<file path="src/rtl/alu_issue_buffer.sv">
// Valid/ready FIFO request buffer feeding the 32-bit ALU; drops and counts illegal function codes.
// Optional same-cycle empty-buffer bypass is enabled by defining ALU_ISSUE_BYPASS_EN.
module alu_issue_buffer #(
    parameter int unsigned DEPTH = 4,
    parameter int unsigned WIDTH = 32,
    parameter int unsigned CNT_W = 8
) (
    input  logic                     clk,
    input  logic                     reset,
    input  logic                     in_valid,
    output logic                     in_ready,
    input  logic [WIDTH-1:0]         in_dataA,
    input  logic [WIDTH-1:0]         in_dataB,
    input  logic [5:0]               in_Signal,
    output logic                     out_valid,
    input  logic                     out_ready,
    output logic [WIDTH-1:0]         dataA,
    output logic [WIDTH-1:0]         dataB,
    output logic [5:0]               Signal,
    output logic [$clog2(DEPTH):0]   count,
    output logic                     illegal_op,
    output logic [CNT_W-1:0]         illegal_count
);

    localparam int unsigned PTR_W = $clog2(DEPTH);
    localparam int unsigned OCC_W = PTR_W + 1;
    localparam int unsigned SIG_W = 6;
    localparam int unsigned ENT_W = 2 * WIDTH + SIG_W;

    localparam logic [SIG_W-1:0] OP_AND = 6'b100100;
    localparam logic [SIG_W-1:0] OP_OR  = 6'b100101;
    localparam logic [SIG_W-1:0] OP_ADD = 6'b100000;
    localparam logic [SIG_W-1:0] OP_SUB = 6'b100010;
    localparam logic [SIG_W-1:0] OP_SLT = 6'b101010;

    logic [ENT_W-1:0] mem_q [DEPTH];
    logic [PTR_W-1:0] wr_ptr_q, wr_ptr_d;
    logic [PTR_W-1:0] rd_ptr_q, rd_ptr_d;
    logic [OCC_W-1:0] count_q, count_d;
    logic             illegal_op_q, illegal_op_d;
    logic [CNT_W-1:0] illegal_count_q, illegal_count_d;

    logic             legal_c;
    logic             empty_c;
    logic             accept_c;
    logic             bypass_c;
    logic             push_c;
    logic             drop_c;
    logic             pop_c;
    logic [ENT_W-1:0] head_c;

    function automatic logic is_legal(input logic [SIG_W-1:0] sig);
        logic ok;
        ok = 1'b0;
        case (sig)
            OP_AND, OP_OR, OP_ADD, OP_SUB, OP_SLT: ok = 1'b1;
            default:                               ok = 1'b0;
        endcase
        return ok;
    endfunction

    // Handshake decode; in_ready comes only from registered occupancy.
    always_comb begin
        legal_c  = is_legal(in_Signal);
        empty_c  = (count_q == '0);
        accept_c = in_valid && in_ready;
`ifdef ALU_ISSUE_BYPASS_EN
        bypass_c = empty_c && in_valid && legal_c && out_ready;
`else
        bypass_c = 1'b0;
`endif
        push_c   = accept_c && legal_c && !bypass_c;
        drop_c   = accept_c && !legal_c;
        pop_c    = !empty_c && out_ready;
        head_c   = mem_q[rd_ptr_q];
    end

    assign in_ready = (count_q != OCC_W'(DEPTH));

    always_comb begin
        wr_ptr_d        = wr_ptr_q;
        rd_ptr_d        = rd_ptr_q;
        count_d         = count_q;
        illegal_op_d    = drop_c;
        illegal_count_d = illegal_count_q;

        if (push_c) begin
            wr_ptr_d = wr_ptr_q + PTR_W'(1);
        end
        if (pop_c) begin
            rd_ptr_d = rd_ptr_q + PTR_W'(1);
        end
        if (push_c && !pop_c) begin
            count_d = count_q + OCC_W'(1);
        end else if (pop_c && !push_c) begin
            count_d = count_q - OCC_W'(1);
        end
        if (drop_c && (illegal_count_q != '1)) begin
            illegal_count_d = illegal_count_q + CNT_W'(1);
        end
    end

    always_ff @(posedge clk) begin
        if (reset) begin
            wr_ptr_q        <= '0;
            rd_ptr_q        <= '0;
            count_q         <= '0;
            illegal_op_q    <= 1'b0;
            illegal_count_q <= '0;
        end else begin
            wr_ptr_q        <= wr_ptr_d;
            rd_ptr_q        <= rd_ptr_d;
            count_q         <= count_d;
            illegal_op_q    <= illegal_op_d;
            illegal_count_q <= illegal_count_d;
        end
    end

    // Payload storage carries no reset; contents are only read when occupied.
    always_ff @(posedge clk) begin
        if (push_c && !reset) begin
            mem_q[wr_ptr_q] <= {in_dataA, in_dataB, in_Signal};
        end
    end

    // Idle outputs are forced to zero so the ALU never sees a stale function code.
    always_comb begin
        out_valid = !empty_c || bypass_c;
        dataA     = '0;
        dataB     = '0;
        Signal    = '0;
        if (!empty_c) begin
            {dataA, dataB, Signal} = head_c;
        end else if (bypass_c) begin
            dataA  = in_dataA;
            dataB  = in_dataB;
            Signal = in_Signal;
        end
    end

    assign count         = count_q;
    assign illegal_op    = illegal_op_q;
    assign illegal_count = illegal_count_q;

endmodule

</file>
<file path="config.mk">
export PLATFORM = asap7
export DESIGN_NAME = alu_issue_buffer
export DESIGN_NICKNAME = d
export VERILOG_FILES = /design/src/rtl/alu_issue_buffer.sv
export SDC_FILE = /design/constraint.sdc
export NUM_CORES = 1
export LEC_CHECK = 0
export BUFFER_PORTS_ARGS = -buffer_cell BUFx2_ASAP7_75t_R
export CORE_AREA = 1 1 15.4 29.8
export CORNER = BC
export DETAILED_ROUTE_END_ITERATION = 8
export DIE_AREA = 0 0 16.4 30.8
export GPL_TIMING_DRIVEN = 1
export PLACE_DENSITY = 0.76
export SYNTH_ARGS = -nofsm -noshare
export SYNTH_HDL_FRONTEND = slang
export SYNTH_SLANG_ARGS = --single-unit
export TNS_END_PERCENT = 100
</file>
<file path="constraint.sdc">
# times in ps, capacitances in fF
create_clock -name clk -period 450 [get_ports clk]
set_input_delay 67.5 -clock clk [delete_from_list [all_inputs] [get_ports clk]]
set_output_delay 67.5 -clock clk [all_outputs]
set_load 0.5 [all_outputs]
</file>
# Yosys cells after proc, flatten, opt, wreduce, memory -nomap -nowiden

Memory sizes are Yosys's and may differ from the RTL's. A register that Yosys moved wholly into a read port is not among the register bits.
Cells that the tools add are included.

Input bits: 74
Memories kept: 1
RAM bits: 280
Output and inout bits: 84
Register bits after elaboration: 16

Mux-type cells: 10
$add $sub $neg: 5
Reduce and logical (&&, ||, !) cells: 16
Equality and inequality tests: 7

Memories:

| memory | depth | width | rd ports | clocked after memory_dff | write ports | RTL line | source |
|---|---|---|---|---|---|---|---|
| mem_q  | 4     | 70    | 1        | 1                        | 1           | 36       | `logic [ENT_W-1:0] mem_q [DEPTH];` |

Operator list:

| operator                                                           | number |
|---|---|
| 32-bit 2-to-1 mux                                                  | 2 |
| 6-bit == test, second input constant                               | 5 |
| 8-bit by 1-bit adder with 8-bit output, second input constant      | 1 |
| 1-bit logical AND                                                  | 8 |
| 8-bit inequality test, second input constant                       | 1 |
| 3-bit 2-to-1 mux                                                   | 2 |
| 6-bit 2-to-1 mux                                                   | 1 |
| 1-bit zero test                                                    | 5 |
| 5-bit OR reduction                                                 | 1 |
| 2-bit by 1-bit adder with 2-bit output, second input constant      | 2 |
| 2-bit 2-to-1 mux                                                   | 2 |
| 3-bit by 1-bit adder with 3-bit output, second input constant      | 1 |
| 3-bit zero test                                                    | 1 |
| 1-bit 2-to-1 mux                                                   | 3 |
| 3-bit inequality test, second input constant                       | 1 |
| 3-bit by 1-bit subtractor with 3-bit output, second input constant | 1 |
| 2-bit nonzero test                                                 | 1 |

# Logic depth before layout (Yosys ltp)

Depth after elaboration: 8
Depth in mapped cells: 8

# Least setup slack after synthesis

Ideal clock, no wire load.

Kind: input to register
Start: input port in_Signal[2]
End: memory mem_q[2][40] (netlist bit)
Arrival time: 209.3 ps
Stages on the path: 7
Slack: 225.7 ps
Cells stage by stage: BUFx3 > NOR2x2 > AO21x1 > AND5x2 > BUFx4f > BUFx4f > AO21x2

Word-level cells in the longest chain between the ends: 7
Elaborated cells between the ends (all ways): 11
Those cells by class: 5 x eq/ne; 3 x mux; 3 x reduce/logical

Ends and longest elaborated chain:

| item                                     | RTL line | source |
|---|---|---|
| from (decl)                              | 14       | `input logic [5:0] in_Signal,` |
| 6-bit == test                            | 55       | `case (sig)` |
| 5-bit OR reduction *                     | 55       |  |
| 1-bit 2-to-1 mux *                       | 55       |  |
| 1-bit logical AND *                      | 72       | `push_c = accept_c && legal_c && !bypass_c;` |
| 1-bit logical AND *                      | 121      | `if (push_c && !reset) begin` |
| 1-bit 2-to-1 mux *                       | 121      |  |
| 1-bit 2-to-1 mux (not written as such) * | 122      | `mem_q[wr_ptr_q] <= {in_dataA, in_dataB, in_Signal};` |
| to (decl)                                | 36       |  |

Every way passes the cells marked *; elsewhere a longest branch is shown, timed or not.

==> metrics.yaml <==
fp-row-count: 106
numClockSinks: 298
wl_per_cell_um: 2.013
finalInstanceArea_sq_um: 217.2
die_w_um: 16.40
leakage_nw: 150.7
period_needed_ps: 364.4
status: "finished, final reports clean"
ctsHtreeMaxLevel: 1
wl_m2_mm: 1.391
ir_worst_vdd_uv: 4778
drt_pre_antenna_iters: 4
ys_ff_latch: 298
setup_slack_ps: 85.62
holdCritPathClass: "primary input to flip-flop"
synthCells: 1548
grt_setup_unrepaired: "no"
routabilityCongestion: 0.5363
wl_m3_mm: 1.972
place_hpwl_mm: 2.523
place_area_sq_um: 211.7
port_buffers: 157
synth_cell_type_count: 34
core_sq_um: 411.1
relSlewSlack: 0.3940
finalNonFillerCells: 1864
cp-end-kind: "output port"
topRoutingLayerUsed: "M5"
avgSynthCellArea_sq_um: 0.1306
cts_buffers: 15
pre_cts_ws_ps: 143.2
tightest_slew_ps: 193.9
insertion_delay_ps: 64
cts.clk_slew.worst_paths_ps: 14
grt_pass1_wl_mm: 5.973
drive_above_1_share: 0.4231
setup_tns_ps: 0
wl_m4_um: 287
drtAntennaViolNets: 0
ys_warn_count: 1
maxCapViolations: 0
wl_mm: 3.752
fin_crit_sh: 0.8097
start_util: 0.4917
crit_fanout: 57
die_h_um: 30.80
slew_violations: 0
diodes: 0
die-area_sq_um: 505.1
pin_count: 158
drc: 0
cts_tree: "done"
grt_overflow: 0
skew_ps: 6.510
final_hold_viol_count: 0
grt_pass1_vias: 12270
ctsHoldBuffers: 0
syn_to_final_growth_pct: 7.457
fin_util: 0.5284
power_density_mw_per_mm2: 10100
cts_resized: 0
worst_setup_path_start_kind: "flip-flop"
synth.yosys.seq_area_share: 0.4299
clockBufferDepth: 3
clockRootBuffer: "BUFx8"
grt_max_degree: 73
postCtsSetupBuffers: 0
finalSetupViolCount: 0
drt-vias-per-instance: 6.851
track_usage: 0.08854
first_iter_violations: 186
synthesis.nets: 1622
synth_area_sq_um: 202.2
place_inst: 1840
arrival_ps: 297
finalNetCount: 1719
via_count: 12770
max_freq_mhz: 2744
crit_type: "flip-flop to output port"
cp.required_ps: 383
[final cells by class]
| type | count | area, sq um |
|---|---|---|
| multi-input cells | 972 | 95.98 |
| well taps | 212 | 6.182 |
| fillers | 2062 | 193.9 |
| clock inverters | 3 | 0.3208 |
| inverters | 161 | 7.071 |
| repair buffers | 197 | 15.53 |
| flip-flops and latches | 298 | 86.93 |
| clock buffers | 21 | 5.220 |
[synthesized netlist by cell type, drive strengths merged]
master | count | area, sq um
NOR2 | 143 | 12.63
OR2 | 4 | 0.3499
OAI21 | 5 | 0.5832
OA31 | 1 | 0.2187
AO211 | 1 | 0.2333
XNOR2 | 3 | 0.4811
AOI211 | 4 | 0.6998
AOI221 | 1 | 0.2041
AO21 | 142 | 13.88
BUF | 117 | 12.36
AO32 | 1 | 0.1166
XOR2 | 1 | 0.1604
OA211 | 141 | 16.45
AND4 | 2 | 0.2041
OR5 | 4 | 0.4666
AOI21 | 3 | 0.3499
INV | 161 | 7.071
OA21 | 210 | 21.43
OR3 | 5 | 0.4374
NAND3 | 1 | 0.1604
AND5 | 2 | 0.5832
NAND2 | 284 | 24.90
AND3 | 7 | 0.6124
DFFHQN | 298 | 86.90
AO221 | 1 | 0.1458
AND2 | 6 | 0.5249
[cell usage in the layout, fill, tap and decap left out, drive strengths merged, types with 5 or more instances in the layout]
| cell type | n |
|---|---|
| AO21 | 142 |
| AND3 | 7 |
| OAI21 | 5 |
| INV | 164 |
| OA21 | 210 |
| DFFHQN | 298 |
| BUF | 218 |
| OR3 | 5 |
| NOR2 | 143 |
| AND2 | 6 |
| OA211 | 141 |
| NAND2 | 284 |
[power breakdown]
part / switching (mW) / internal, mW / total, mW
clock: 0.338 / 0.326 / 0.664
combinational: 0.123 / 0.240 / 0.363
sequential: 0.0590 / 1.11 / 1.17
total: 0.520 / 1.67 / 2.19
[critical path, stage by stage (launching register included)]
cell	delay (ps)
DFFHQNx1	68
BUFx3	45
OA211x2	59
OA21x2	19
BUFx2	14
[layer usage]
metal | vias up | GRT usage
M1 | 5262 | -
M2 | 6931 | 0.1901
M3 | 500 | 0.1967
M4 | 78 | 0.01893
M5 | 0 | 0.02047
M6 | 0 | 0
M7 | - | 0
[state kept, by name, indices dropped and copies added, names as in the netlist, named ones only]
register / cells
mem_q: 280
illegal_count: 8
count: 3
rd_ptr_q: 2
wr_ptr_q: 2
illegal_op: 1
[metrics by stage]
step,power [mW],hold WS (ps)
2_1_floorplan,1.493,34.57
3_3_place_gp,1.561,35.46
3_5_place_dp,1.565,35.40
4_1_cts,2.206,12.93
5_1_grt,2.247,13.50
6_report,2.195,17.57
[cells by family after synthesis]
group                  after synthesis  share of synthesized area
buffers and inverters              278                    0.09614
XOR/XNOR                             4                   0.003173
AO/OA/AOI/OAI                      510                     0.2687
flip-flops                         298                     0.4299
AND/OR/NAND/NOR                    458                     0.2022
[final timing paths]
| check | cells past startpoint | to | slack [ps] | from |
|---|---|---|---|---|
| worst max register to register | 6 | mem_q[1][45]$_DFFE_PP_ | 159 | count[0]$_SDFFE_PP0P_ |
| worst max-delay path | 4 | dataB[18] | 86 | flip-flop |
| worst min-delay path | 2 | count[2]$_SDFFE_PP0P_ | 18 | reset |
| worst min register to register | 1 | mem_q[0][5]$_DFFE_PP_ | 36 | mem_q[0][5]$_DFFE_PP_ |
Power figures use the tool's default switching activity.
